This run uses the IHP SG13G2 PDK with a modified .lib file. The gates' delay, capacitance and power values were changed, so the results differ from those of the original IHP SG13G2. The other PDK files (.lef, .gds, wire RC) are unchanged.

[src/rtl/di_pkg.sv]
// Shared DI constants: address/data widths, default endpoint/register
// addresses, prefetch defaults and the reader controller state encoding.
package di_pkg;

    localparam int DI_ADDR_W = 16;
    localparam int DI_DATA_W = 16;

    localparam logic [DI_ADDR_W-1:0] DI_EP_ADDR_DEF  = 16'h0000;
    localparam logic [DI_ADDR_W-1:0] DI_REG_ADDR_DEF = 16'h0000;

    localparam int DI_DEPTH_DEF = 4;

    // The host may issue one more read after rd_ready drops, so READY needs
    // two committed words: one for the read in progress, one for the extra.
    localparam int DI_READY_THRESH = 2;

    typedef enum logic [1:0] {
        ST_IDLE  = 2'd0,
        ST_FILL  = 2'd1,
        ST_READY = 2'd2,
        ST_FLUSH = 2'd3
    } di_state_t;

endpackage

[src/rtl/di_prefetch_buf.sv]
// Circular prefetch buffer: DEPTH entries, push at the tail, pop from the
// head, occupancy count. Push and pop may occur in the same cycle.
module di_prefetch_buf
    import di_pkg::*;
#(
    parameter int DATA_W = DI_DATA_W,
    parameter int DEPTH  = DI_DEPTH_DEF
) (
    input  logic                     if_clock,
    input  logic                     resetb,
    input  logic                     flush,
    input  logic                     push,
    input  logic [DATA_W-1:0]        push_data,
    input  logic                     pop,
    output logic [DATA_W-1:0]        head_data,
    output logic [$clog2(DEPTH):0]   occupancy
);

    localparam int PTR_W = $clog2(DEPTH);
    localparam int OCC_W = PTR_W + 1;

    logic [DATA_W-1:0] mem [DEPTH];
    logic [PTR_W-1:0]  wr_ptr;
    logic [PTR_W-1:0]  rd_ptr;
    logic [OCC_W-1:0]  occ_q;

    // Storage array: data only, no reset needed since occupancy guards reads.
    always_ff @(posedge if_clock) begin
        if (push && !flush) begin
            mem[wr_ptr] <= push_data;
        end
    end

    // Pointers wrap naturally because DEPTH is a power of two.
    always_ff @(posedge if_clock or negedge resetb) begin
        if (!resetb) begin
            wr_ptr <= '0;
            rd_ptr <= '0;
            occ_q  <= '0;
        end else if (flush) begin
            wr_ptr <= '0;
            rd_ptr <= '0;
            occ_q  <= '0;
        end else begin
            if (push) begin
                wr_ptr <= wr_ptr + PTR_W'(1);
            end
            if (pop) begin
                rd_ptr <= rd_ptr + PTR_W'(1);
            end
            case ({push, pop})
                2'b10:   occ_q <= occ_q + OCC_W'(1);
                2'b01:   occ_q <= occ_q - OCC_W'(1);
                default: occ_q <= occ_q;
            endcase
        end
    end

    assign head_data = mem[rd_ptr];
    assign occupancy = occ_q;

endmodule

[src/rtl/di_fifo_reader.sv]
// DI read path: prefetches words from a source FIFO into a small buffer and
// predicts read readiness to the host interface one cycle ahead.
//
//   state    | meaning
//   ---------+--------------------------------------------------------
//   ST_IDLE  | address not selected; buffer retained, no new pops
//   ST_FILL  | selected, fewer than two words committed
//   ST_READY | selected, at least two words committed (rd_ready high)
//   ST_FLUSH | one-cycle discard after diReset; no pops, landing dropped
module di_fifo_reader
    import di_pkg::*;
#(
    parameter int                    DATA_W   = DI_DATA_W,
    parameter logic [DI_ADDR_W-1:0]  EP_ADDR  = DI_EP_ADDR_DEF,
    parameter logic [DI_ADDR_W-1:0]  REG_ADDR = DI_REG_ADDR_DEF,
    parameter int                    DEPTH    = DI_DEPTH_DEF
) (
    input  logic                  if_clock,
    input  logic                  resetb,
    input  logic [DI_ADDR_W-1:0]  diEpAddr,
    input  logic [DI_ADDR_W-1:0]  diRegAddr,
    input  logic                  diRead,
    input  logic                  diReset,
    output logic                  rd_ready,
    output logic [DATA_W-1:0]     rd_data,
    input  logic                  fifo_empty,
    output logic                  fifo_rd_en,
    input  logic [DATA_W-1:0]     fifo_dout,
    output logic                  underflow
);

    localparam int OCC_W = $clog2(DEPTH) + 1;
    localparam int CNT_W = OCC_W + 1;

    di_state_t          state_q;
    di_state_t          state_d;
    logic               inflight_q;
    logic               sel;
    logic               flushing;
    logic               have_word;
    logic               rd_acc;
    logic               rd_under;
    logic               land;
    logic               buf_push;
    logic               buf_pop;
    logic [OCC_W-1:0]   occ;
    logic [DATA_W-1:0]  head_data;
    logic [CNT_W-1:0]   base_cnt;
    logic [CNT_W-1:0]   committed_d;

    assign sel      = (diEpAddr == EP_ADDR) && (diRegAddr == REG_ADDR);
    assign flushing = diReset || (state_q == ST_FLUSH);

    // A read can be served from the buffer or straight from a landing word.
    assign have_word = (occ != '0) || inflight_q;
    assign rd_acc    = sel && diRead && !flushing && have_word;
    assign rd_under  = sel && diRead && !flushing && !have_word;

    // A landing word that meets a read on an empty buffer bypasses storage.
    assign land     = inflight_q && !flushing;
    assign buf_push = land && !(rd_acc && (occ == '0));
    assign buf_pop  = rd_acc && (occ != '0);

    // Words still owed to the host after this edge, before any new pop.
    assign base_cnt = CNT_W'(occ) + CNT_W'(inflight_q) - CNT_W'(rd_acc);

    assign fifo_rd_en = resetb && sel && !fifo_empty && !flushing &&
                        (base_cnt < CNT_W'(DEPTH));

    assign committed_d = base_cnt + CNT_W'(fifo_rd_en);

    di_prefetch_buf #(
        .DATA_W (DATA_W),
        .DEPTH  (DEPTH)
    ) u_buf (
        .if_clock  (if_clock),
        .resetb    (resetb),
        .flush     (flushing),
        .push      (buf_push),
        .push_data (fifo_dout),
        .pop       (buf_pop),
        .head_data (head_data),
        .occupancy (occ)
    );

    // Next-state decode; diReset overrides everything, FLUSH lasts one cycle.
    always_comb begin
        state_d = state_q;
        if (diReset) begin
            state_d = ST_FLUSH;
        end else if (!sel) begin
            state_d = ST_IDLE;
        end else if (state_q == ST_FLUSH) begin
            state_d = ST_FILL;
        end else if (committed_d >= CNT_W'(DI_READY_THRESH)) begin
            state_d = ST_READY;
        end else begin
            state_d = ST_FILL;
        end
    end

    // State, in-flight flag and registered host-facing outputs.
    always_ff @(posedge if_clock or negedge resetb) begin
        if (!resetb) begin
            state_q    <= ST_IDLE;
            inflight_q <= 1'b0;
            rd_ready   <= 1'b0;
            rd_data    <= '0;
            underflow  <= 1'b0;
        end else begin
            state_q    <= state_d;
            inflight_q <= fifo_rd_en;
            rd_ready   <= (state_d == ST_READY);
            if (rd_acc) begin
                rd_data <= (occ != '0) ? head_data : fifo_dout;
            end
            if (diReset) begin
                underflow <= 1'b0;
            end else if (rd_under) begin
                underflow <= 1'b1;
            end
        end
    end

endmodule

[config.mk]
export PLATFORM = ihp-sg13g2
export DESIGN_NAME = di_fifo_reader
export DESIGN_NICKNAME = d
export VERILOG_FILES = /design/src/rtl/di_pkg.sv /design/src/rtl/di_prefetch_buf.sv /design/src/rtl/di_fifo_reader.sv
export SDC_FILE = /design/constraint.sdc
export NUM_CORES = 1
export LEC_CHECK = 0
export BUFFER_PORTS_ARGS = -buffer_cell sg13g2_buf_2
export CAP_MARGIN = 20
export CORE_MARGIN = 30
export CORE_UTILIZATION = 30
export CTS_BUF_LIST = sg13g2_buf_8
export DETAILED_ROUTE_END_ITERATION = 16
export LIB_FILES = /design/modified/sg13g2_stdcell_typ_1p20V_25C.lib
export PLACE_DENSITY = 0.59
export SETUP_SLACK_MARGIN = 0.2
export SYNTH_ARGS = -nofsm -noshare
export SYNTH_HDL_FRONTEND = slang
export SYNTH_SLANG_ARGS = --single-unit
[constraint.sdc]
create_clock -name if_clock -period 3.7 [get_ports if_clock]
set_clock_uncertainty 0.1 [all_clocks]
set_input_delay 0.925 -clock if_clock [delete_from_list [all_inputs] [get_ports if_clock]]
set_output_delay 0.925 -clock if_clock [all_outputs]
set_load 0.02 [all_outputs]
[ihp-sg13g2_excerpts/config.mk]
# From ihp-sg13g2/config.mk (excerpt)
# The design's config.mk overrides what is set with ?=.
export DONT_USE_CELLS += \
sg13g2_lgcp_1 \
sg13g2_sighold \
sg13g2_slgcp_1 \
sg13g2_dfrbp_2
export CORE_MARGIN ?= 17.5
export PLACE_DENSITY ?= 0.65
export MIN_ROUTING_LAYER    ?= Metal2
export MAX_ROUTING_LAYER    ?= Metal5
[ihp-sg13g2_excerpts/tech.lef]
# From ihp-sg13g2/lef/sg13g2_tech.lef (excerpt)
LAYER Metal1
  TYPE ROUTING ;
  DIRECTION HORIZONTAL ;
  PITCH 0.42 ;
  WIDTH 0.16 ;
END Metal1
LAYER Metal2
  TYPE ROUTING ;
  DIRECTION VERTICAL ;
  PITCH 0.48 ;
  WIDTH 0.20 ;
END Metal2
LAYER Metal3
  TYPE ROUTING ;
  DIRECTION HORIZONTAL ;
  PITCH 0.42 ;
  WIDTH 0.20 ;
END Metal3
LAYER Metal4
  TYPE ROUTING ;
  DIRECTION VERTICAL ;
  PITCH 0.48 ;
  WIDTH 0.20 ;
END Metal4
LAYER Metal5
  TYPE ROUTING ;
  DIRECTION HORIZONTAL ;
  PITCH 0.42 ;
  WIDTH 0.20 ;
END Metal5
# From ihp-sg13g2/lef/sg13g2_stdcell.lef (excerpt)
SITE CoreSite
  CLASS CORE ;
  SIZE 0.48 BY 3.78 ;
END CoreSite
[ihp-sg13g2_excerpts/setRC.tcl]
# From ihp-sg13g2/setRC.tcl (excerpt)
# kohm/um and pF/um, for estimates until the routed wires are extracted.
set_layer_rc -layer Metal2 -resistance 2.53519E-03 -capacitance 1.69121E-04
set_layer_rc -layer Metal3 -resistance 1.54329E-03 -capacitance 1.82832E-04
set_layer_rc -layer Metal4 -resistance 6.31424E-04 -capacitance 1.66454E-04
set_layer_rc -layer Metal5 -resistance 6.84051E-04 -capacitance 8.57431E-05
set_wire_rc -signal -resistance 2.07259E-03 -capacitance 1.73072E-04
set_wire_rc -clock -resistance 2.48603E-03 -capacitance 1.44812E-04
[ihp-sg13g2_excerpts/modified/cells.lib]
/* modified .lib (not the original values) */
/* An excerpt, not the whole library; the values are the modified ones that the flow read. It holds,
   for a selection of cell families, the type with the most instances after synthesis (run 1). Some
   cells of the worst setup path after layout (run 1) are included. Delay tables are given for some
   arcs of that path, cut to the rows and columns near its slews and loads. Further tables are
   examples, with their first few index points only. Everything else is left out. */
/* /design/modified/sg13g2_stdcell_typ_1p20V_25C.lib (modified) */
library (sg13g2_stdcell_typ_1p20V_25C) {
  delay_model : table_lookup;
  capacitive_load_unit (1,pf);
  leakage_power_unit : "1pW";
  time_unit : "1ns";
  voltage_unit : "1V";
  input_threshold_pct_fall : 50;
  input_threshold_pct_rise : 50;
  nom_voltage : 1.2;
  output_threshold_pct_fall : 50;
  output_threshold_pct_rise : 50;
  slew_lower_threshold_pct_fall : 20;
  slew_lower_threshold_pct_rise : 20;
  slew_upper_threshold_pct_fall : 80;
  slew_upper_threshold_pct_rise : 80;
  power_lut_template (POWER_7x7ds1) {
    variable_1 : input_transition_time;
    variable_2 : total_output_net_capacitance;
  }
  lu_table_template (TIMING_DELAY_7x7ds1) {
    variable_1 : input_net_transition;
    variable_2 : total_output_net_capacitance;
  }
  power_lut_template (passive_POWER_7x1ds1) {
    variable_1 : input_transition_time;
  }
  cell (sg13g2_a21oi_1) {
    area : 9.072;
    cell_leakage_power : 82.4234;
    pin (Y) {
      direction : "output";
      function : "!((A1*A2)+B1)";
      max_capacitance : 0.3;
      timing () {
        related_pin : "A1";
        timing_sense : negative_unate;
        timing_type : combinational;
        cell_rise (TIMING_DELAY_7x7ds1) {
          index_1 ("0.0186, 0.0966, 0.174");
          index_2 ("0.001, 0.0234, 0.039");
          values ( \
            "0.03659, 0.139388, 0.209614", \
            "0.0566653, 0.164706, 0.235263", \
            "0.0676545, 0.185993, 0.257447" \
          );
        }
      }
    }
    pin (A1) {
      direction : "input";
      capacitance : 0.0037674;
    }
    pin (A2) {
      direction : "input";
      capacitance : 0.00381186;
    }
    pin (B1) {
      direction : "input";
      capacitance : 0.00359786;
    }
  }
  cell (sg13g2_and2_1) {
    area : 9.072;
    cell_leakage_power : 136.234;
    pin (X) {
      direction : "output";
      function : "(A*B)";
      max_capacitance : 0.3;
      timing () {
        related_pin : "A";
        timing_sense : positive_unate;
        timing_type : combinational;
        cell_rise (TIMING_DELAY_7x7ds1) {
          index_1 ("0.0186, 0.0966");
          index_2 ("0.001, 0.0234");
          values ( \
            "0.0590048, 0.120223", \
            "0.0876536, 0.149738" \
          );
        }
      }
    }
    pin (A) {
      direction : "input";
      capacitance : 0.00340703;
    }
    pin (B) {
      direction : "input";
      capacitance : 0.0033984;
    }
  }
  cell (sg13g2_buf_1) {
    area : 7.2576;
    cell_leakage_power : 88.2536;
    pin (X) {
      direction : "output";
      function : "A";
      max_capacitance : 0.3;
    }
    pin (A) {
      direction : "input";
      capacitance : 0.00226339;
    }
  }
  cell (sg13g2_buf_2) {
    area : 9.072;
    pin (X) {
      direction : "output";
      function : "A";
      max_capacitance : 0.6;
      timing () {
        related_pin : "A";
        timing_sense : positive_unate;
        timing_type : combinational;
        cell_rise (TIMING_DELAY_7x7ds1) {
          index_1 ("0.0186, 0.0966, 0.174");
          index_2 ("0.001, 0.0468");
          values ( \
            "0.0470974, 0.10601", \
            "0.0785471, 0.138367", \
            "0.0988957, 0.15996" \
          );
        }
        cell_fall (TIMING_DELAY_7x7ds1) {
          index_1 ("0.0186, 0.0966, 0.174");
          index_2 ("0.001, 0.0468");
          values ( \
            "0.0512801, 0.102957", \
            "0.0817561, 0.134525", \
            "0.101793, 0.156162" \
          );
        }
      }
    }
    pin (A) {
      direction : "input";
      capacitance : 0.00261926;
    }
  }
  cell (sg13g2_dfrbpq_1) {
    area : 48.9888;
    cell_leakage_power : 454.359;
    pin (Q) {
      direction : "output";
      function : "IQ";
      max_capacitance : 0.3;
      timing () {
        related_pin : "CLK";
        timing_sense : non_unate;
        timing_type : rising_edge;
        cell_rise (TIMING_DELAY_7x7ds1) {
          index_1 ("0.0186, 0.0966, 0.174");
          index_2 ("0.001, 0.0234");
          values ( \
            "0.207895, 0.294669", \
            "0.257864, 0.345404", \
            "0.292004, 0.379383" \
          );
        }
      }
    }
    pin (CLK) {
      direction : "input";
      capacitance : 0.00290816;
      internal_power () {
        rise_power (passive_POWER_7x1ds1) {
          index_1 ("0.0186, 0.0966, 0.174");
          values ( \
            "0.00883744, 0.0085284, 0.00854952" \
          );
        }
      }
    }
    pin (D) {
      direction : "input";
      capacitance : 0.0014906;
    }
    pin (RESET_B) {
      direction : "input";
      capacitance : 0.00534099;
    }
    ff (IQ,IQN) {
      clear : "RESET_B'";
      clocked_on : "CLK";
      next_state : "D";
    }
  }
  cell (sg13g2_inv_1) {
    area : 5.4432;
    cell_leakage_power : 50.4026;
    pin (Y) {
      direction : "output";
      function : "!(A)";
      max_capacitance : 0.3;
      timing () {
        related_pin : "A";
        timing_sense : negative_unate;
        timing_type : combinational;
        cell_rise (TIMING_DELAY_7x7ds1) {
          index_1 ("0.0186, 0.0966, 0.174");
          index_2 ("0.001, 0.0234");
          values ( \
            "0.0259115, 0.10697", \
            "0.0501901, 0.160498", \
            "0.0623187, 0.202898" \
          );
        }
      }
    }
    pin (A) {
      direction : "input";
      capacitance : 0.00392841;
    }
  }
  cell (sg13g2_mux2_1) {
    area : 18.144;
    cell_leakage_power : 263.583;
    pin (X) {
      direction : "output";
      function : "(!S*A0)+(S*A1)";
      max_capacitance : 0.3;
      timing () {
        related_pin : "A0";
        timing_sense : positive_unate;
        timing_type : combinational;
        cell_rise (TIMING_DELAY_7x7ds1) {
          index_1 ("0.0186, 0.0966");
          index_2 ("0.001, 0.0234");
          values ( \
            "0.0948702, 0.179673", \
            "0.137516, 0.222718" \
          );
        }
      }
      internal_power () {
        related_pin : "S";
        rise_power (POWER_7x7ds1) {
          index_1 ("0.0186, 0.0966");
          index_2 ("0.001, 0.0234, 0.039");
          values ( \
            "0.00825986, 0.00860621, 0.00863123", \
            "0.00817674, 0.00850552, 0.00855867" \
          );
        }
      }
    }
    pin (A0) {
      direction : "input";
      capacitance : 0.00367033;
    }
    pin (A1) {
      direction : "input";
      capacitance : 0.00380769;
    }
    pin (S) {
      direction : "input";
      capacitance : 0.00666641;
    }
  }
  cell (sg13g2_nand2_1) {
    area : 7.2576;
    pin (Y) {
      direction : "output";
      function : "!(A*B)";
      max_capacitance : 0.3;
      timing () {
        related_pin : "B";
        timing_sense : negative_unate;
        timing_type : combinational;
        cell_fall (TIMING_DELAY_7x7ds1) {
          index_1 ("0.0186, 0.0966, 0.174");
          index_2 ("0.001, 0.0234, 0.039");
          values ( \
            "0.038567, 0.140993, 0.211045", \
            "0.0656638, 0.181566, 0.252481", \
            "0.0813683, 0.215995, 0.290402" \
          );
        }
      }
    }
    pin (A) {
      direction : "input";
      capacitance : 0.00378057;
    }
    pin (B) {
      direction : "input";
      capacitance : 0.00390134;
    }
  }
  cell (sg13g2_nand3_1) {
    area : 9.072;
    cell_leakage_power : 104.622;
    pin (Y) {
      direction : "output";
      function : "!(A*B*C)";
      max_capacitance : 0.3;
    }
    pin (A) {
      direction : "input";
      capacitance : 0.0037725;
    }
    pin (B) {
      direction : "input";
      capacitance : 0.00394243;
    }
    pin (C) {
      direction : "input";
      capacitance : 0.00390271;
    }
  }
  cell (sg13g2_nand4_1) {
    area : 10.8864;
    pin (Y) {
      direction : "output";
      function : "!(A*B*C*D)";
      max_capacitance : 0.3;
      timing () {
        related_pin : "C";
        timing_sense : negative_unate;
        timing_type : combinational;
        cell_fall (TIMING_DELAY_7x7ds1) {
          index_1 ("0.0966, 0.174, 0.3294");
          index_2 ("0.0234, 0.039");
          values ( \
            "0.315812, 0.451029", \
            "0.344487, 0.480467", \
            "0.39599, 0.536312" \
          );
        }
      }
    }
    pin (A) {
      direction : "input";
      capacitance : 0.00376105;
    }
    pin (B) {
      direction : "input";
      capacitance : 0.00394355;
    }
    pin (C) {
      direction : "input";
      capacitance : 0.00396808;
    }
    pin (D) {
      direction : "input";
      capacitance : 0.00392914;
    }
  }
  cell (sg13g2_nor2_1) {
    area : 7.2576;
    cell_leakage_power : 95.362;
    pin (Y) {
      direction : "output";
      function : "!(A+B)";
      max_capacitance : 0.3;
      internal_power () {
        related_pin : "B";
        rise_power (POWER_7x7ds1) {
          index_1 ("0.0186, 0.0966, 0.174");
          index_2 ("0.001, 0.0234");
          values ( \
            "0.00197527, 0.00234472", \
            "0.0019015, 0.00212074", \
            "0.00203776, 0.00210118" \
          );
        }
      }
    }
    pin (A) {
      direction : "input";
      capacitance : 0.00331434;
    }
    pin (B) {
      direction : "input";
      capacitance : 0.00318178;
    }
  }
  cell (sg13g2_nor4_2) {
    area : 21.7728;
    pin (Y) {
      direction : "output";
      function : "!(A+B+C+D)";
      max_capacitance : 0.6;
      timing () {
        related_pin : "A";
        timing_sense : negative_unate;
        timing_type : combinational;
        cell_rise (TIMING_DELAY_7x7ds1) {
          index_1 ("0.0186, 0.0966, 0.174");
          index_2 ("0.001, 0.0468");
          values ( \
            "0.141229, 0.490365", \
            "0.173558, 0.523392", \
            "0.194709, 0.548201" \
          );
        }
      }
    }
    pin (A) {
      direction : "input";
      capacitance : 0.00627718;
    }
    pin (B) {
      direction : "input";
      capacitance : 0.0062317;
    }
    pin (C) {
      direction : "input";
      capacitance : 0.00618255;
    }
    pin (D) {
      direction : "input";
      capacitance : 0.00603203;
    }
  }
  cell (sg13g2_o21ai_1) {
    area : 9.072;
    cell_leakage_power : 98.7792;
    pin (Y) {
      direction : "output";
      function : "!((A1+A2)*B1)";
      max_capacitance : 0.3;
      timing () {
        related_pin : "A1";
        timing_sense : negative_unate;
        timing_type : combinational;
        cell_rise (TIMING_DELAY_7x7ds1) {
          index_1 ("0.0186, 0.0966");
          index_2 ("0.001, 0.0234, 0.039");
          values ( \
            "0.0768677, 0.257171, 0.380632", \
            "0.109651, 0.294437, 0.418223" \
          );
        }
      }
    }
    pin (A1) {
      direction : "input";
      capacitance : 0.00333783;
    }
    pin (A2) {
      direction : "input";
      capacitance : 0.00330719;
    }
    pin (B1) {
      direction : "input";
      capacitance : 0.00317753;
    }
  }
  cell (sg13g2_or4_1) {
    area : 14.5152;
    cell_leakage_power : 160.101;
    pin (X) {
      direction : "output";
      function : "(A+B+C+D)";
      max_capacitance : 0.3;
      timing () {
        related_pin : "A";
        timing_sense : positive_unate;
        timing_type : combinational;
        cell_rise (TIMING_DELAY_7x7ds1) {
          index_1 ("0.0186, 0.0966, 0.174");
          index_2 ("0.001, 0.0234, 0.039");
          values ( \
            "0.049987, 0.101521, 0.134218", \
            "0.0818662, 0.133287, 0.165995", \
            "0.103895, 0.15623, 0.188819" \
          );
        }
      }
    }
    pin (A) {
      direction : "input";
      capacitance : 0.00380414;
    }
    pin (B) {
      direction : "input";
      capacitance : 0.00367081;
    }
    pin (C) {
      direction : "input";
      capacitance : 0.00362265;
    }
    pin (D) {
      direction : "input";
      capacitance : 0.00350197;
    }
  }
  cell (sg13g2_tiehi) {
    area : 7.2576;
    cell_leakage_power : 51.0982;
    pin (L_HI) {
      direction : "output";
      function : "1";
    }
  }
  cell (sg13g2_xnor2_1) {
    area : 14.5152;
    cell_leakage_power : 249.302;
    pin (Y) {
      direction : "output";
      function : "!(A^B)";
      max_capacitance : 0.3;
      timing () {
        related_pin : "A";
        timing_sense : non_unate;
        timing_type : combinational;
        cell_rise (TIMING_DELAY_7x7ds1) {
          index_1 ("0.0186, 0.0966, 0.174");
          index_2 ("0.001, 0.0234, 0.039");
          values ( \
            "0.0712589, 0.244204, 0.362015", \
            "0.107339, 0.286344, 0.404631", \
            "0.129752, 0.322741, 0.44205" \
          );
        }
      }
    }
    pin (A) {
      direction : "input";
      capacitance : 0.00798294;
    }
    pin (B) {
      direction : "input";
      capacitance : 0.0072254;
    }
  }
}
The following results are with the modified .lib, not the original.
; Use of the excerpt's cells after synthesis (run 1)
[synth_cells_by_type]
columns = lib_cell, count, total_area_um2
row1 = dfrbpq_1, 92, 4507.0
row2 = mux2_1, 90, 1633.0
row3 = nor2_1, 10, 72.6
row4 = nor4_2, 9, 196.0
row5 = nand3_1, 7, 63.5
row6 = buf_1, 7, 50.8
row7 = a21oi_1, 6, 54.4
row8 = buf_2, 6, 54.4
row9 = nand2_1, 6, 43.5
row10 = nand4_1, 5, 54.4
row11 = inv_1, 5, 27.2
row12 = o21ai_1, 4, 36.3
row13 = xnor2_1, 3, 43.5
row14 = and2_1, 3, 27.2
row15 = or4_1, 2, 29.0
row16 = tiehi, 1, 7.3
row17 = other types (17), 54, 1150.3
row18 = total, 310, 8050.5

; Worst setup path after layout (run 1), arc by arc
; With extracted wires. A load is pins plus wire; the timer also models wire resistance, so a delay can differ from the table's value at that load.
[layout_path_start]
path_kind = input -> output
port_arrival_ns = 0.9250
[layout_path_arcs]
columns = lib_cell, pins, edges, wire_delay_in_ns, input_transition_ns, load_cap_pF, arc_delay_ns, out_arrival_ns
row1 = buf_2, A->X, fall->fall, 0.0001, 0.0001, 0.0078, 0.0517, 0.9768
row2 = nor4_2, A->Y, fall->rise, 0.0001, 0.0204, 0.0056, 0.1770, 1.1538
row3 = nand4_1, C->Y, rise->fall, 0.0001, 0.1369, 0.0243, 0.3380, 1.4919
row4 = nor2_2, A->Y, fall->rise, 0.0006, 0.3217, 0.0030, 0.1243, 1.6167
row5 = buf_1, A->X, rise->rise, 0.0000, 0.0974, 0.0391, 0.1622, 1.7788
row6 = nand2_1, B->Y, rise->fall, 0.0006, 0.1383, 0.0085, 0.1164, 1.8959
row7 = nor2b_1, A->Y, fall->rise, 0.0001, 0.0776, 0.0071, 0.1157, 2.0117
row8 = buf_2, A->X, rise->rise, 0.0001, 0.1054, 0.0245, 0.1114, 2.1231
[layout_path_end]
arrival_ns = 2.1236
t_required_ns = 2.6750
path_slack_ns = 0.5514

The following results are with the modified .lib, not the original.
==> flow_summary.json, run 1 <==
{
  "synth-seq-area-share": 0.560,
  "drv_fanout": 1,
  "min_period_ns": 3.15,
  "vdd_ir_drop_max_mv": 1.89,
  "cts_buffer_depth": 2,
  "clk_latency_ns": 0.19,
  "synth.distinct_cells": 33,
  "maxCapViolCount": 0,
  "netlist_area_um2": 8050,
  "crit_end": "fifo_rd_en",
  "post-route-period-util": 0.851,
  "synth_top_cell_area_share": 0.560,
  "powerDensity_nw_per_um2": 198,
  "gr-usage-metal4": 0,
  "synth.avg_cell_area_um2": 26.0,
  "io_buffers": 71,
  "dp_hpwl_um": 12100,
  "cts_tree": "built",
  "hold_class": "reg2reg",
  "placed_cells": 452,
  "vias": 2755,
  "fin_nets": 524,
  "rsz0062_at_grt": "false",
  "synth_area_leader_cell": "dfrbpq_1",
  "post_cts.repair.setup_buffers": 0,
  "die-height_um": 224,
  "ff2ff_path_depth": 6,
  "r2r_slack_ns": 1.33,
  "tns_ns": 0,
  "antenna_found_initial": 0,
  "grt_pass1_wl_um": 23400,
  "cp_max_fo": 6,
  "cts_resized": 0,
  "p_leak_uw": 0.981,
  "clk_pin_slew_ns": 0.03,
  "grt_max_degree": 17,
  "wl_per_cell_um": 32.8,
  "cp.arrival_ns": 2.12,
  "overflow": 0,
  "fin_total_pwr_uw": 1890,
  "numCtsBuffers": 17,
  "drc": 0,
  "critPathLaunchType": "input port",
  "top_usage_layer": "Metal2",
  "vias_per_cell": 5.82,
  "cts.sinks": 92,
  "start_util": 0.303,
  "setup_violations": 0,
  "wl_metal4_um": 144,
  "required_ns": 2.67,
  "r2r-end": "u_buf.mem[1][4]",
  "grtUsageTotal": 0.0419,
  "core-area_um2": 26500,
  "wl_metal3_um": 6870,
  "drtAntennaViolNets": 0,
  "fin_ws_ns": 0.551,
  "slew_headroom": 0.680,
  "dr.pass1.iters": 4,
  "htreeDepth": 4,
  "ys_seq_elements": 92,
  "slew_violations": 0,
  "num_rows": 43,
  "die_x_um": 224,
  "ios": 72,
  "die-area_um2": 50100,
  "max_freq_ghz": 0.318,
  "final_cells": 473,
  "setup.worst_path.end_class": "output pin",
  "drt_wl_total_um": 15500,
  "taps": 0,
  "utilization": 0.360,
  "gp_congestion": 0.526,
  "synthTopCellsByArea": "dfrbpq_1 56%, mux2_1 20%, mux4_1 7.6%",
  "grt_use_metal3": 0.0684,
  "failed_checks": "fanout limit",
  "areaGrowthSynthToFinish_pct": 18.6,
  "status": "finished, violations left",
  "startpoint": "diEpAddr[11]",
  "grtUsagemetal2": 0.103,
  "pre_cts_ws_ns": 0.534,
  "yosysWarnings": 1,
  "worst_pin_slew_ns": 0.803,
  "synth_cells": 310,
  "drt_iter0_markers": 137,
  "finalHoldViolations": 0,
  "grt_pass1_vias": 3157,
  "wl_metal2_um": 8510,
  "min_from": "underflow",
  "drive_above_1_share": 0.237,
  "critical_path_class": "in2out",
  "diodes": 0,
  "root_buffer": "buf_8",
  "rr_startpoint": "u_buf.occupancy[1]",
  "cts_hold_buf": 0
}
-- Yosys cell counts --
library cell	n
nor3_1	3
a21oi_1	6
nor3_2	2
nand4_1	5
nor2_2	1
a21o_1	2
dfrbpq_1	92
a221oi_1	1
and3_1	1
nor4_2	9
or2_1	1
nand3_1	7
or3_2	1
mux4_1	16
and2_1	3
buf_2	6
or4_1	2
mux2_1	90
xor2_1	2
nor2_1	10
xnor2_1	3
nand2_1	6
o21ai_1	4
nand2b_1	5
buf_4	4
mux2_2	7
inv_1	5
buf_1	7
buf_8	3
nor4_1	1
nand2_2	2
nor2b_1	2
tiehi	1
-- critical path: stages --
cell and delay, ns:
buf_2 0.05, nor4_2 0.18, nand4_1 0.34, nor2_2 0.12, buf_1 0.16, nand2_1 0.12
nor2b_1 0.12, buf_2 0.11
-- logic make-up after synthesis --
group	Yosys count	share of synthesized area
mux	113	0.296
simple gates	61	0.0856
buf+inv	25	0.0325
other cells	1	0.000902
flops	92	0.560
compound gates	13	0.0162
xor+xnor	5	0.00902
-- through the flow --
step / hold WS [ns] / area (um2)
after floorplan: 0.302 / 8510
after global placement: 0.264 / 9120
after detailed placement: 0.264 / 9120
after CTS: 0.276 / 9550
after global routing: 0.310 / 9550
final: 0.276 / 9550
-- flip-flops by register name, summed over array words and instances (netlist names) --
name / cells
inflight_q: 1
rd_data: 16
rd_ready: 1
state_q: 2
u_buf.mem: 64
u_buf.occupancy: 3
u_buf.rd_ptr: 2
u_buf.wr_ptr: 2
underflow: 1
-- area by class of cell --
type	count	area (um2)
fillers	1654	17000
flip-flops and latches	92	4510
multi-input cells	192	3270
repair buffers	99	851
tie cells	64	464
clock buffers	17	401
inverters	5	27.2
clock inverters	4	21.8
-- worst min path at each step --
stage,to,slack (ns),depth (start not counted)
after floorplan,u_buf.mem[1][0],0.30,1
after global placement,underflow,0.26,2
after detailed placement,underflow,0.26,2
after CTS,underflow,0.28,2
after global routing,underflow,0.31,2
final,underflow,0.28,2
-- metal layers --
| layer | up-vias | share of wire |
|---|---|---|
| Metal5 | - | 0 |
| Metal3 | 17 | 0.44 |
| Metal2 | 1249 | 0.55 |
| Metal4 | 0 | 0.0093 |
| Metal1 | 1489 | - |
-- cell usage in the layout, fill, tap and decap left out --
master    synthesis  routed
dfrbpq_1         92      92
mux2_1           90      90
buf_2             6      73
tiehi             1      64
buf_1             7      26
buf_8             3      17
mux4_1           16      16
nor2_1           10      10
nor4_2            9       9
inv_1             5       9
nand3_1           7       7
mux2_2            7       7
a21oi_1           6       6
nand2_1           6       6
nand4_1           5       5
nand2b_1          5       5
o21ai_1           4       4
xnor2_1           3       3
nor3_1            3       3
and2_1            3       3
nor2b_1           2       2
a21o_1            2       2
or4_1             2       2
nand2_2           2       2
nor3_2            2       2
xor2_1            2       2
nor2_2            1       1
a221oi_1          1       1
or3_2             1       1
or2_1             1       1
nor4_1            1       1
and3_1            1       1
-- power by group --
part           switching [uW]  internal (uW)
registers                6.86           1090
logic                    37.8           38.8
clock network             257            456
total                     302           1590
No activity file was read; power rests on OpenSTA's default activity.
==> run 2: changes to the inputs <==
--- a/config.mk
+++ b/config.mk
@@ -5,14 +5,14 @@
 export SDC_FILE = /design/constraint.sdc
 export NUM_CORES = 1
 export LEC_CHECK = 0
-export BUFFER_PORTS_ARGS = -buffer_cell sg13g2_buf_2
 export CAP_MARGIN = 20
 export CORE_MARGIN = 30
 export CORE_UTILIZATION = 30
 export CTS_BUF_LIST = sg13g2_buf_8
 export DETAILED_ROUTE_END_ITERATION = 16
+export DONT_BUFFER_PORTS = 1
 export LIB_FILES = /design/modified/sg13g2_stdcell_typ_1p20V_25C.lib
-export PLACE_DENSITY = 0.59
+export PLACE_DENSITY = 0.56
 export SETUP_SLACK_MARGIN = 0.2
 export SYNTH_ARGS = -nofsm -noshare
 export SYNTH_HDL_FRONTEND = slang
The following results are with the modified .lib, not the original.
==> run 2 against run 1 <==
The flow still finishes with violations (fanout limit). Global-route usage shrank 0.20 points. Cell area fell by 7.4%. Final cell count decreased by 17%. Clock-buffer cell count stayed put. Sequential cell count stayed put.
==> flow_summary.json, run 2 (synthesis results as in run 1) <==
{
  "status": "finished, violations left",
  "failed_checks": "fanout limit",
  "die-height_um": 224,
  "p_sw_frac": 0.152,
  "root_buffer": "buf_8",
  "gp_congestion": 0.490,
  "wl_metal3_um": 6680,
  "grt_pass1_vias": 2839,
  "fin_nets": 445,
  "cp.arrival_ns": 2.14,
  "setup_violations": 0,
  "drtAntennaViolNets": 0,
  "powerDensity_nw_per_um2": 209,
  "wl_metal4_um": 40,
  "worst_pin_slew_ns": 0.582,
  "start_util": 0.303,
  "largest_reg_flops": 64,
  "cp_max_fo": 6,
  "setup.worst_path.end_class": "output pin",
  "antenna_found_initial": 0,
  "internal_power_uw": 1570,
  "layout_common_cells": "92 x dfrbpq_1, 90 x mux2_1, 64 x tiehi",
  "required_ns": 2.67,
  "ios": 72,
  "cts_buffer_depth": 2,
  "maxCapViolCount": 0,
  "slowest_stage": "nor2_2",
  "cts_tree": "built",
  "dp_hpwl_um": 11000,
  "hold_class": "reg2reg",
  "core-area_um2": 26500,
  "max_stage_delay_ns": 0.33,
  "cts_hold_buf": 0,
  "slew_headroom": 0.768,
  "vias_per_cell": 6.42,
  "path_cells": "nor4_2 -> nand4_1 -> nor2_2 -> nand2_1 -> nor2b_1 -> buf_1",
  "finalHoldViolations": 0,
  "cts.sinks": 92,
  "wl_metal2_um": 8060,
  "min_period_ns": 3.16,
  "power_switching_uw": 282,
  "clk_latency_ns": 0.19,
  "overflow": 0,
  "drc": 0,
  "die_x_um": 224,
  "clk_pin_slew_ns": 0.03,
  "grt_max_degree": 30,
  "wl_per_cell_um": 37.5,
  "r2r_slack_ns": 1.61,
  "vdd_ir_drop_max_mv": 1.66,
  "areaGrowthSynthToFinish_pct": 9.87,
  "combPwrFrac": 0.020,
  "drv_fanout": 1,
  "die-area_um2": 50100,
  "drt_iter0_markers": 93,
  "io_buffers": 0,
  "vias": 2531,
  "p_clk_frac": 0.386,
  "dr.pass1.iters": 4,
  "seq_area_um2": 4510,
  "htreeDepth": 4,
  "taps": 0,
  "tns_ns": 0,
  "fin_hold_ws_ns": 0.325,
  "multiInputGateArea_um2": 3270,
  "post_cts.repair.setup_buffers": 0,
  "max_freq_ghz": 0.316,
  "diodes": 0,
  "rsz0062_at_grt": "false",
  "p_seq_frac": 0.594,
  "regMostFlops": "u_buf.mem",
  "fillers": 1666,
  "p_leak_uw": 1.02,
  "critical_path_class": "in2out",
  "final_common_cell": "dfrbpq_1",
  "num_rows": 43,
  "post-route-period-util": 0.855,
  "numCtsBuffers": 17,
  "grtUsageTotal": 0.0399,
  "drt_wl_total_um": 14800,
  "slew_violations": 0,
  "grt_pass1_wl_um": 21800,
  "cts_resized": 0,
  "critPathLaunchType": "input port",
  "drive_above_1_share": 0.104
}
## run 2: layout make-up
cell class | count | share of cell area
repair buffers | 20 | 0.0168
inverters | 5 | 0.00308
flip-flops and latches | 92 | 0.510
clock inverters | 4 | 0.00246
multi-input cells | 192 | 0.370
tie cells | 64 | 0.0525
clock buffers | 17 | 0.0453
## run 2: per-layer routing
layer   vias up  global-route usage  part of all wire
Metal3        7              0.0671              0.45
Metal1     1336                   -                 -
Metal4        0                   0            0.0027
Metal2     1188              0.0952              0.54
Metal5        -                   0                 0
## run 2: power by group through the flow
stage / Combinational [uW] / Sequential, uW / Clock (uW)
2_1_floorplan: 35.0 / 1100 / 0
3_3_place_gp: 35.7 / 1110 / 0
3_5_place_dp: 36.0 / 1110 / 0
4_1_cts: 36.5 / 1100 / 730
5_1_grt: 41.4 / 1100 / 767
6_report: 36.7 / 1100 / 714
## run 2: per-stage QoR
| step | cell area, um2 | std cells | utilization | total power, uW | worst slack (ns) |
|---|---|---|---|---|---|
| floorplan | 8510 | 373 | - | 1140 | 0.675 |
| global placement | 8420 | 373 | 0.318 | 1140 | 0.539 |
| detailed placement | 8420 | 373 | 0.318 | 1140 | 0.508 |
| CTS | 8850 | 394 | 0.333 | 1860 | 0.509 |
| global route | 8850 | 394 | 0.333 | 1910 | 0.396 |
| finish | 8850 | 394 | 0.333 | 1850 | 0.538 |
## run 2: worst max-delay path, delay by kind of cell
family | cells | cell delay (ns)
buf+inv | 1 | 0.13
simple gates | 5 | 1.08
## run 2: path summary, 6_finish.rpt
path                                     from                 end  depth (start not counted)
max reg2reg                u_buf.occupancy[1]     u_buf.mem[0][1]                          6
min reg2reg                  u_buf.mem[2][12]    u_buf.mem[2][12]                          1
min in group asynchronous              resetb  u_buf.occupancy[2]                          0
max                              diEpAddr[10]          fifo_rd_en                          6
max in group asynchronous              resetb          rd_data[8]                          0
min                          u_buf.mem[2][12]    u_buf.mem[2][12]                          1
==> run 3: changes to the inputs <==
--- a/config.mk
+++ b/config.mk
@@ -13,6 +13,7 @@
 export DONT_BUFFER_PORTS = 1
 export LIB_FILES = /design/modified/sg13g2_stdcell_typ_1p20V_25C.lib
 export PLACE_DENSITY = 0.56
+export RECOVER_POWER = 50
 export SETUP_SLACK_MARGIN = 0.2
 export SYNTH_ARGS = -nofsm -noshare
 export SYNTH_HDL_FRONTEND = slang
The following results are with the modified .lib, not the original.
==> run 3 against run 2 <==
Clock power about the same. Clock-buffer cell count unchanged. Sequential share of layout area is 0.19 points higher. Sequential power about the same. Register-to-register slack worse by 0.12 ns. Power about the same. Fmax fell by 3.4%. Sequential cell count stayed put. First-iteration DRC count down 1.1%. Combinational power is essentially flat. Global-route usage unchanged. The run still ends with fanout limit unresolved. Via count is 0.43% lower.
==> flow_summary.json, run 3 (synthesis results as in run 1) <==
{
  "htreeDepth": 4,
  "power_switching_uw": 282,
  "powerDensity_nw_per_um2": 210,
  "max_stage_delay_ns": 0.44,
  "setup_violations": 0,
  "failed_checks": "fanout limit",
  "die_x_um": 224,
  "wl_per_cell_um": 37.5,
  "cts_buffer_depth": 2,
  "hold_class": "reg2reg",
  "status": "finished, violations left",
  "numCtsBuffers": 17,
  "cp.arrival_ns": 2.25,
  "wl_metal3_um": 6680,
  "drc": 0,
  "post-route-period-util": 0.885,
  "fin_nets": 445,
  "setup.worst_path.end_class": "output pin",
  "die-area_um2": 50100,
  "drv_fanout": 1,
  "path_cells": "nor4_1 -> nand4_1 -> nor2_1 -> nand2_1 -> nor2b_1 -> buf_1",
  "worst_pin_slew_ns": 0.886,
  "drive_above_1_share": 0.0939,
  "die-height_um": 224,
  "grt_pass1_wl_um": 21800,
  "root_buffer": "buf_8",
  "slew_violations": 0,
  "hold_depth": 1,
  "taps": 0,
  "vias": 2520,
  "post_cts.repair.setup_buffers": 0,
  "ff2ff_path_depth": 6,
  "drt_wl_total_um": 14800,
  "grt_pass1_vias": 2839,
  "dr.pass1.iters": 4,
  "required_ns": 2.67,
  "utilization": 0.332,
  "cts_resized": 0,
  "p_seq_frac": 0.594,
  "finalHoldViolations": 0,
  "placed_cells": 373,
  "io_buffers": 0,
  "cts_tree": "built",
  "r2r_slack_ns": 1.49,
  "p_sw_frac": 0.153,
  "areaGrowthSynthToFinish_pct": 9.47,
  "gp_congestion": 0.490,
  "max_freq_ghz": 0.305,
  "tns_ns": 0,
  "start_util": 0.303,
  "slowest_stage": "nor2_1",
  "rr_startpoint": "u_buf.occupancy[1]",
  "whs_endpoint": "u_buf.mem[2][12]",
  "min_from": "u_buf.mem[2][12]",
  "final_cells": 394,
  "clk_latency_ns": 0.19,
  "p_clk_frac": 0.387,
  "largest_reg_flops": 64,
  "antenna_found_initial": 0,
  "cts_hold_buf": 0,
  "critical_path_class": "in2out",
  "vdd_ir_drop_max_mv": 1.66,
  "grtUsageTotal": 0.0399,
  "drt_iter0_markers": 92,
  "rsz0062_at_grt": "false",
  "core-area_um2": 26500,
  "combPwrFrac": 0.020,
  "internal_power_uw": 1570,
  "grt_max_degree": 30,
  "vias_per_cell": 6.40,
  "slew_headroom": 0.647,
  "maxCapViolCount": 0,
  "r2r-end": "u_buf.mem[0][1]",
  "dp_hpwl_um": 11000,
  "num_rows": 43,
  "overflow": 0,
  "cts.sinks": 92,
  "layout_common_cells": "92 x dfrbpq_1, 90 x mux2_1, 64 x tiehi",
  "wl_metal4_um": 78,
  "wl_metal2_um": 8020,
  "min_period_ns": 3.28,
  "fin_hold_ws_ns": 0.325,
  "cp_max_fo": 6,
  "drtAntennaViolNets": 0,
  "final_common_cell": "dfrbpq_1",
  "critPathLaunchType": "input port",
  "diodes": 0,
  "p_leak_uw": 1.02,
  "ios": 72,
  "regMostFlops": "u_buf.mem",
  "clk_pin_slew_ns": 0.03
}
==> run 3: how the worst max path moves through the flow <==
stage	slack [ns]	to	cells past startpoint	from
2_1_floorplan	0.67	fifo_rd_en	5	diEpAddr[13]
3_3_place_gp	0.54	fifo_rd_en	6	diEpAddr[13]
3_5_place_dp	0.51	fifo_rd_en	6	diEpAddr[11]
4_1_cts	0.51	fifo_rd_en	6	diEpAddr[11]
5_1_grt	0.25	fifo_rd_en	6	diEpAddr[11]
6_report	0.42	fifo_rd_en	6	diEpAddr[11]
==> run 3: power by group through the flow <==
stage	Sequential [uW]	Combinational (uW)	Clock, uW
after detailed placement	1110	36.0	0
after global routing	1100	41.3	767
after CTS	1100	36.5	730
after floorplan	1100	35.0	0
final	1100	36.6	715
after global placement	1110	35.7	0
==> run 3: metal layers <==
layer   GRT usage  vias up  share of wire
Metal1          -     1337              -
Metal2     0.0952     1177           0.54
Metal3     0.0671        6           0.45
Metal4          0        0         0.0053
Metal5          0        -              0
==> run 3: critical path, delay by kind of cell <==
family,cells,cell delay (ns)
buffers and inverters,1,0.13
and+or+nand+nor,5,1.20
==> run 3: final cells by class <==
class,count,area (um2)
tie cells,64,464
multi-input cells,192,3240
inverters,5,27.2
flip-flops and latches,92,4510
repair buffers,20,149
fillers,1670,17700
clock buffers,17,401
clock inverters,4,21.8
==> run 3: metrics by stage <==
step	power, uW	area (um2)	worst slack, ns
after global routing	1910	8810	0.247
after detailed placement	1140	8420	0.508
after global placement	1140	8420	0.539
final	1850	8810	0.425
after floorplan	1140	8510	0.675
after CTS	1860	8850	0.509
